[src/rtl/rotation_theta_tracker.sv]
`default_nettype none
// ============================================================================
//  Module      : rotation_theta_tracker
//  Description : Turns the raw IR once-per-revolution trip into a slice index.
//                It measures each revolution in clock cycles, splits that into
//                ROTATIONAL_RES equal slices, and steps dtheta once per slice
//                over the following revolution.
//  Revision    : 1.0  initial release
// ============================================================================
module rotation_theta_tracker #(
    parameter int ROTATIONAL_RES = 256,
    parameter int PERIOD_WIDTH   = 24,
    parameter int MIN_GAP_CYCLES = 12000
) (
    input  logic                              clk_in,
    input  logic                              rst_in,
    input  logic                              ir_tripped,
    output logic [$clog2(ROTATIONAL_RES)-1:0] dtheta,
    output logic                              slice_strobe,
    output logic                              locked,
    output logic [PERIOD_WIDTH-1:0]           period,
    output logic                              overrun
);

    localparam int                     c_theta_w   = $clog2(ROTATIONAL_RES);
    localparam logic [c_theta_w-1:0]   c_theta_max = c_theta_w'(ROTATIONAL_RES - 1);
    localparam logic [c_theta_w-1:0]   c_theta_one = c_theta_w'(1);
    localparam logic [PERIOD_WIDTH-1:0] c_gap_max  = '1;
    localparam logic [PERIOD_WIDTH-1:0] c_one      = PERIOD_WIDTH'(1);
    localparam logic [PERIOD_WIDTH-1:0] c_min_gap  = PERIOD_WIDTH'(MIN_GAP_CYCLES);

    typedef enum logic [1:0] {
        c_unlocked = 2'd0,
        c_acquire  = 2'd1,
        c_locked   = 2'd2
    } state_t;

    state_t                  r_state;
    logic                    r_ir_meta;
    logic                    r_ir_sync;
    logic                    r_ir_prev;
    logic [PERIOD_WIDTH-1:0] r_gap_cnt;
    logic [PERIOD_WIDTH-1:0] r_slice_cnt;
    logic [PERIOD_WIDTH-1:0] r_period;
    logic [c_theta_w-1:0]    r_dtheta;
    logic                    r_slice_strobe;
    logic                    r_locked;
    logic                    r_overrun;

    logic                    w_ir_rise;
    logic                    w_edge_ok;
    logic [PERIOD_WIDTH-1:0] w_gap_next;
    logic [PERIOD_WIDTH-1:0] w_new_slice_len;
    logic [PERIOD_WIDTH-1:0] w_slice_len;
    logic                    w_new_slice_zero;
    logic                    w_slice_last;
    logic                    w_gap_sat;
    logic                    w_gap_hit;

    // Two-flop synchroniser for the asynchronous sensor plus an edge-history flop
    always_ff @(posedge clk_in) begin
        if (rst_in) begin
            r_ir_meta <= 1'b0;
            r_ir_sync <= 1'b0;
            r_ir_prev <= 1'b0;
        end else begin
            r_ir_meta <= ir_tripped;
            r_ir_sync <= r_ir_meta;
            r_ir_prev <= r_ir_sync;
        end
    end

    // Edge qualification: bounce filter is bypassed until the first edge is taken
    assign w_ir_rise = r_ir_sync & ~r_ir_prev;
    assign w_edge_ok = w_ir_rise & ((r_gap_cnt >= c_min_gap) | (r_state == c_unlocked));

    // The count at the edge cycle excludes that cycle, hence the +1 for the period
    assign w_gap_next       = r_gap_cnt + c_one;
    assign w_new_slice_len  = w_gap_next >> c_theta_w;
    assign w_new_slice_zero = (w_new_slice_len == '0);
    assign w_slice_len      = r_period >> c_theta_w;
    assign w_slice_last     = (r_slice_cnt == (w_slice_len - c_one));
    assign w_gap_sat        = (r_gap_cnt == c_gap_max);
    assign w_gap_hit        = (r_gap_cnt == (c_gap_max - c_one));

    // Tracker FSM: gap counter, period capture, slice stepping and all outputs
    always_ff @(posedge clk_in) begin
        if (rst_in) begin
            r_state        <= c_unlocked;
            r_gap_cnt      <= '0;
            r_slice_cnt    <= '0;
            r_period       <= '0;
            r_dtheta       <= '0;
            r_slice_strobe <= 1'b0;
            r_locked       <= 1'b0;
            r_overrun      <= 1'b0;
        end else begin
            r_slice_strobe <= 1'b0;
            r_overrun      <= 1'b0;

            if (w_edge_ok) begin
                r_gap_cnt <= '0;
            end else if (!w_gap_sat) begin
                r_gap_cnt <= w_gap_next;
            end

            if (w_edge_ok) begin
                // An accepted edge takes priority over slice steps and overrun
                if (r_state == c_unlocked) begin
                    r_state <= c_acquire;
                end else begin
                    r_period <= w_gap_next;
                    if (w_new_slice_zero) begin
                        // Revolution too short to slice: fall back to acquiring
                        r_state  <= c_acquire;
                        r_locked <= 1'b0;
                        if (r_state == c_locked) begin
                            r_dtheta       <= '0;
                            r_slice_cnt    <= '0;
                            r_slice_strobe <= 1'b1;
                        end
                    end else begin
                        r_state        <= c_locked;
                        r_locked       <= 1'b1;
                        r_dtheta       <= '0;
                        r_slice_cnt    <= '0;
                        r_slice_strobe <= 1'b1;
                    end
                end
            end else if (w_gap_hit) begin
                // Counter is about to saturate: the rotor has stopped or the sensor died
                r_overrun   <= 1'b1;
                r_state     <= c_unlocked;
                r_locked    <= 1'b0;
                r_dtheta    <= '0;
                r_slice_cnt <= '0;
            end else if (r_state == c_locked) begin
                if (w_slice_last) begin
                    r_slice_cnt <= '0;
                    // Hold at the last slice if the revolution runs long; never wrap
                    if (r_dtheta != c_theta_max) begin
                        r_dtheta       <= r_dtheta + c_theta_one;
                        r_slice_strobe <= 1'b1;
                    end
                end else begin
                    r_slice_cnt <= r_slice_cnt + c_one;
                end
            end
        end
    end

    assign dtheta       = r_dtheta;
    assign slice_strobe = r_slice_strobe;
    assign locked       = r_locked;
    assign period       = r_period;
    assign overrun      = r_overrun;

endmodule
`default_nettype wire

[config.mk]
export PLATFORM = ihp-sg13g2
export DESIGN_NAME = rotation_theta_tracker
export DESIGN_NICKNAME = d
export VERILOG_FILES = /design/src/rtl/rotation_theta_tracker.sv
export SDC_FILE = /design/constraint.sdc
export NUM_CORES = 1
export LEC_CHECK = 0
export BUFFER_PORTS_ARGS = -buffer_cell sg13g2_buf_2
export CORE_ASPECT_RATIO = 0.5
export CORE_MARGIN = 25
export CORE_UTILIZATION = 62
export DETAILED_ROUTE_END_ITERATION = 10
export PLACE_DENSITY = 0.84
export SYNTH_ARGS = -nofsm -noshare
export SYNTH_HDL_FRONTEND = slang
export SYNTH_SLANG_ARGS = --single-unit
[constraint.sdc]
create_clock -name clk_in -period 4.4 [get_ports clk_in]
set_clock_uncertainty 0.15 [all_clocks]
set_input_delay 0 -clock clk_in [delete_from_list [all_inputs] [get_ports clk_in]]
set_output_delay 0 -clock clk_in [all_outputs]
set_load 0.05 [all_outputs]
==> reports/summary.txt, run 1 <==
status: finished with violations
violated checks: fanout limit
RSZ-0062 raised after global routing: no
final setup TNS: 0 ps
worst-margin pin slew: 471 ps
final wirelength: 16,700 um
cell area after layout: 11,300 sq um
fin util: 73.1%
clock sink total: 88
post-synth top area share: 43.9%
Layout area overhead: 14.8%
Min Hold Slack: 81.9 ps
Final setup viols: 0
Max Fclk: 0.378 GHz
first-pass GRT wire length: 27,100 um
DR WL/cell: 22.1 um
PortBufs: 37
first drt pass iteration count: 4
Metal2 WL: 8900 um
site row count: 23
ANT nets after route: 0
via count: 4,500
Detail Route Metal3 WL: 7260 um
CTS buffer count: 17
syn avg cell area: 15.6 sq um
Pins Over Slew Limit: 0
I/O Pins: 38
startpoint types: register
# Taps: 0
ANT cells: 0
Area contributors post-synth: dfrbpq_1, xnor2_1, nor2_1
Final Hold Viols: 0
period utilization: 60.1%
peak supply drop: 2370 uV
post-synth top area cell: dfrbpq_1
top cells by instance count after synthesis: dfrbpq_1, nor2_1, nand2_1
pin count of the biggest net entering global routing: 17
hpwl dp: 12,900 um
Sequential Area: 4310 sq um
WL Metal4: 543 um
CTS max path bufs: 2
CTS Root Cell: buf_8
DRC Markers: 0
yosys warns: 1
gpl congestion: 0.475
Max Cap Viol: 0
DIE WIDTH: 228 um
DP Area: 10,400 sq um
maximum net fanout on the critical path: 8
Gate Count Post-Synth: 628
leakage: 0.317 uW
Initial Util: 63.7%
Layout Nets: 752
PD cells: 173 nW/um^2
die area: 31,700 sq um
count of different cell masters after synthesis: 41
area of the multi-input gates: 4790 sq um
vias in the first global route: 4,354
max-fanout violation count: 1
Core ar.: 15,400 sq um
Cell Area, Synth: 9810 sq um
top-count cell post-synth: dfrbpq_1
Yosys reg bits: 88
Initial DRC Count: 337
Worst-Skew Late Latency: 300 ps
Relative slew margins: 81.2%
WP data arrival: 2650 ps
die height: 139 um
vias per inst: 5.96
CTS tree: done
Crit Path Category: register to register
PostCTS Resize Cnt: 0
post-synthesis sequential area ratio: 43.9%
Worst Path Required: 4410 ps
initial antenna violation count: 0
Overflow after GRT: 0
Worst-path clk slew: 30 ps
CTS H-tree lvls: 4
CP Capture Type: register
worst hold path type: input port to register
Filler cells: 736
fraction of layout cells with a size suffix above 1: 9.93%
Total GRT Usage: 7.21%
minimum clock period: 2640 ps
Post-synth top flop: dfrbpq_1
-- logic make-up (layout without fill, tap and decap cells) --
logic type	after synthesis	count (layout)	share of synthesized area (%)
flops	88	88	43.9
buf+inv	79	119	7.14
simple gates	298	298	28.9
compound gates	96	96	9.87
xor+xnor	60	60	8.88
mux	6	6	1.16
other cells	1	88	0.0740
-- layout by cell type (no fill, tap or decap), drive strengths merged, types with 25 or more instances in the layout --
| master | synthesis | final |
|---|---|---|
| a21oi | 43 | 43 |
| o21ai | 32 | 32 |
| nand2 | 54 | 54 |
| tiehi | 1 | 88 |
| dfrbpq | 88 | 88 |
| xnor2 | 42 | 42 |
| nor4 | 27 | 27 |
| nor2 | 60 | 60 |
| and2 | 29 | 29 |
| buf | 55 | 85 |
| nand3 | 28 | 28 |
| nand4 | 25 | 25 |
| inv | 24 | 32 |
-- state kept, by name, indices dropped and copies added, names as in the netlist --
signal,flops
r_state,2
r_gap_cnt,24
r_ir_sync,1
locked,1
overrun,1
r_slice_cnt,24
r_ir_prev,1
r_ir_meta,1
slice_strobe,1
period,24
dtheta,8
-- power by group --
group / switching, uW / internal, uW / total, uW
sequential: 4.97 / 1090 / 1090
clock: 256 / 549 / 805
combinational: 33.5 / 14.3 / 47.8
total: 294 / 1650 / 1950
-- critical path: stages, from the launching register on --
cell	delay, ps
dfrbpq_1	260
nand4_1	400
nor4_1	420
mux2_1	240
nor4_1	240
a22oi_1	160
a21o_1	200
buf_1	150
nand2b_2	180
o21ai_1	110
-- metal layers --
| layer | vias up | GRT usage [%] | part of all wire [%] |
|---|---|---|---|
| Metal1 | 2384 | - | - |
| Metal2 | 1983 | 18.3 | 53 |
| Metal3 | 131 | 11.3 | 43 |
| Metal4 | 2 | 0 | 3.2 |
| Metal5 | - | 0 | 0.024 |
-- repair_timing --
action,CTS,global route
setup buffers,0,0
hold buffers,2,0
hold endpoints to repair,33,0
-- through the flow --
step | instances | setup slack, ps | total power (uW)
finish | 755 | 1760 | 1950
global route | 755 | 1570 | 2000
CTS | 755 | 1810 | 1960
detailed placement | 728 | 1860 | 1150
global placement | 728 | 1980 | 1150
floorplan | 715 | 2330 | 1140
-- final cells by class --
cell class	count	area share [%]
Multi-Input combinational cell	460	42.6
Sequential cell	88	38.3
Clock inverter	8	0.387
Tie cell	88	5.67
Clock buffer	17	6.65
Timing Repair Buffer	70	5.27
Inverter	24	1.16
-- final timing paths --
kind | from | cells past startpoint | slack (ps) | to
worst max-delay path | r_gap_cnt[8]$_SDFFE_PP0N_ | 9 | 1760 | dtheta[5]$_SDFFE_PP0P_
worst max register to register | r_gap_cnt[8]$_SDFFE_PP0N_ | 9 | 1760 | dtheta[5]$_SDFFE_PP0P_
worst min-delay path | ir_tripped | 3 | 80 | r_ir_meta$_SDFF_PP0_
worst min register to register | r_ir_meta$_SDFF_PP0_ | 1 | 110 | r_ir_sync$_SDFF_PP0_
(Power assumes the default switching activity.)
==> inputs of run 2 (changes only) <==
--- a/config.mk
+++ b/config.mk
@@ -8,9 +8,9 @@
 export BUFFER_PORTS_ARGS = -buffer_cell sg13g2_buf_2
 export CORE_ASPECT_RATIO = 0.5
 export CORE_MARGIN = 25
-export CORE_UTILIZATION = 62
+export CORE_UTILIZATION = 61
 export DETAILED_ROUTE_END_ITERATION = 10
-export PLACE_DENSITY = 0.84
+export PLACE_DENSITY = 0.82
 export SYNTH_ARGS = -nofsm -noshare
 export SYNTH_HDL_FRONTEND = slang
 export SYNTH_SLANG_ARGS = --single-unit
==> constraint.sdc (replaced) <==
create_clock -name clk_in -period 2.5 [get_ports clk_in]
set_clock_uncertainty 0.15 [all_clocks]
set_input_delay 0 -clock clk_in [delete_from_list [all_inputs] [get_ports clk_in]]
set_output_delay 0 -clock clk_in [all_outputs]
set_load 0.05 [all_outputs]
==> run 2 against run 1 <==
Net effect:
- the flow still finishes with violations (fanout limit)
- count of clock-buffer cells in the layout stayed put
- fmax grew 14%
- routed wire length grew 0.98%
- die area grew 1.2%
- final area up 1.0%
- clock power increased by 76%
- sequential power increased by 77%
- global-route usage grew 0.084 points
- flip-flop and latch count unchanged
- via count down 1.0%
- sequential share of layout area down 0.38 points
- total power increased by 76%
- critical path type unchanged
==> reports/summary.txt, run 2 (synthesis results as in run 1) <==
Crit Path Category: register to register (unchanged)
DR WL/cell: 22.0 um (was 22.1 um)
Max Fclk: 0.430 GHz (was 0.378 GHz)
Worst-path clk slew: 30 ps (about the same)
Total GRT Usage: 7.30% (was 7.21%)
DIE WIDTH: 229 um (was 228 um)
status: finished with violations (unchanged)
hold path depth: 3 (unchanged)
# Taps: 0 (unchanged)
pin count of the biggest net entering global routing: 17 (unchanged)
WP data arrival: 2340 ps (was 2650 ps)
initial antenna violation count: 0 (unchanged)
CTS max path bufs: 2 (unchanged)
Worst Path Required: 2510 ps (was 4410 ps)
r2r endpoint: dtheta[5]$_SDFFE_PP0P_ (unchanged)
first drt pass iteration count: 4 (unchanged)
final wirelength: 16,900 um (was 16,700 um)
I/O Pins: 38 (unchanged)
Layout area overhead: 15.9% (was 14.8%)
maximum net fanout on the critical path: 8 (unchanged)
period utilization: 93.0% (was 60.1%)
leakage: 0.320 uW (was 0.317 uW)
Relative slew margins: 85.2% (was 81.2%)
site row count: 23 (unchanged)
Worst-Skew Late Latency: 300 ps (about the same)
CTS Root Cell: buf_8 (unchanged)
clock sink total: 88 (unchanged)
peak supply drop: 9900 uV (was 2370 uV)
Layout Nets: 765 (was 752)
CTS tree: done (unchanged)
via count: 4,454 (was 4,500)
CTS H-tree lvls: 4 (unchanged)
hold path start: ir_tripped (unchanged)
DP Area: 10,500 sq um (was 10,400 sq um)
die height: 140 um (was 139 um)
Final Hold Viols: 0 (unchanged)
worst hold path type: input port to register (unchanged)
violated checks: fanout limit (unchanged)
Final setup viols: 0 (unchanged)
Initial DRC Count: 305 (was 337)
ANT cells: 0 (unchanged)
vias per inst: 5.80 (was 5.96)
ANT nets after route: 0 (unchanged)
Max Cap Viol: 0 (unchanged)
hold worst-path end: r_ir_meta$_SDFF_PP0_ (unchanged)
gpl congestion: 0.503 (was 0.475)
RSZ-0062 raised after global routing: no (unchanged)
Initial Util: 63.2% (was 63.7%)
Pins Over Slew Limit: 0 (unchanged)
R2R cell count: 10 (was 9)
vias in the first global route: 4,436 (was 4,354)
fraction of layout cells with a size suffix above 1: 10.2% (was 9.93%)
first-pass GRT wire length: 27,500 um (was 27,100 um)
Worst R2R Start: r_gap_cnt[9]$_SDFFE_PP0N_ (was r_gap_cnt[8]$_SDFFE_PP0N_)
final setup TNS: 0 ps (unchanged)
hpwl dp: 12,900 um (about the same)
PortBufs: 37 (unchanged)
r2r setup slk: 170 ps (was 1760 ps)
minimum clock period: 2330 ps (was 2640 ps)
Overflow after GRT: 0 (unchanged)
startpoint types: register (unchanged)
max-fanout violation count: 1 (unchanged)
Core ar.: 15,500 sq um (was 15,400 sq um)
CP Capture Type: register (unchanged)
PD cells: 302 nW/um^2 (was 173 nW/um^2)
most frequent cells in the layout: dfrbpq_1, tiehi, nor2_1, nand2_1 (was dfrbpq_1, tiehi, nor2_1, nand2_1, xnor2_1)
CTS buffer count: 17 (unchanged)
cell area after layout: 11,400 sq um (was 11,300 sq um)
die area: 32,000 sq um (was 31,700 sq um)
worst-margin pin slew: 372 ps (was 471 ps)
DRC Markers: 0 (unchanged)
[run 2: area by class of cell]
cell class / count / area (sq um)
Sequential cell: 88 / 4310
Multi-Input combinational cell: 460 / 4800
Inverter: 24 / 131
Fill cell: 706 / 4150
Clock inverter: 8 / 43.5
Tie cell: 88 / 639
Timing Repair Buffer: 83 / 697
Clock buffer: 17 / 749
[run 2: per-layer routing]
| metal | global-route usage (%) | wire [um] |
|---|---|---|
| Metal2 | 18.4 | 9130 |
| Metal3 | 11.4 | 7280 |
| Metal4 | 0.165 | 428 |
| Metal5 | 0 | 43 |
[run 2: where the power goes]
group	total [uW]	internal, uW	switching, uW
Sequential	1930	1920	8.16
Combinational	86.2	26.7	59.4
Clock	1420	967	453
Total	3430	2910	521
[run 2: timing repair]
action | CTS | global route
endpoints found under the setup margin | 0 | 25
endpoints found under the hold margin | 37 | 0
setup buffers | 0 | 3
gates resized for setup | 0 | 1
hold buffers | 2 | 0
[run 2: worst max-delay path by stage]
| stage | from | end | slack, ps | depth (start not counted) |
|---|---|---|---|---|
| floorplan | period[8]$_SDFFE_PP0P_ | r_slice_cnt[15]$_SDFFE_PP0P_ | 430 | 10 |
| global placement | r_gap_cnt[11]$_SDFFE_PP0N_ | r_slice_cnt[5]$_SDFFE_PP0P_ | 240 | 11 |
| detailed placement | r_gap_cnt[9]$_SDFFE_PP0N_ | dtheta[5]$_SDFFE_PP0P_ | 150 | 9 |
| CTS | r_gap_cnt[8]$_SDFFE_PP0N_ | dtheta[5]$_SDFFE_PP0P_ | 130 | 9 |
| global route | r_gap_cnt[8]$_SDFFE_PP0N_ | r_slice_cnt[5]$_SDFFE_PP0P_ | 20 | 12 |
| finish | r_gap_cnt[9]$_SDFFE_PP0N_ | dtheta[5]$_SDFFE_PP0P_ | 170 | 10 |
[run 2: worst max-delay path: stages, from the launching register on]
cell and delay [ps]:
dfrbpq_1 260, nand4_1 140, buf_1 180, nor4_1 300, xnor2_1 170, nor4_1 220
a22oi_1 120, buf_4 120, a21o_1 210, nand2b_2 200, o21ai_1 120
[run 2: metrics by stage]
step / hold WS [ps] / utilization (%) / power, uW / setup slack, ps / instances
final: 94.3 / 73.3 / 3430 / 174 / 768
after global routing: 84.5 / 73.3 / 3530 / 18.0 / 768
after CTS: 68.8 / 73.0 / 3450 / 128 / 765
after detailed placement: 5.36 / 67.7 / 2020 / 145 / 738
after global placement: 3.52 / 67.7 / 2020 / 235 / 738
after floorplan: -59.9 / - / 2010 / 425 / 715
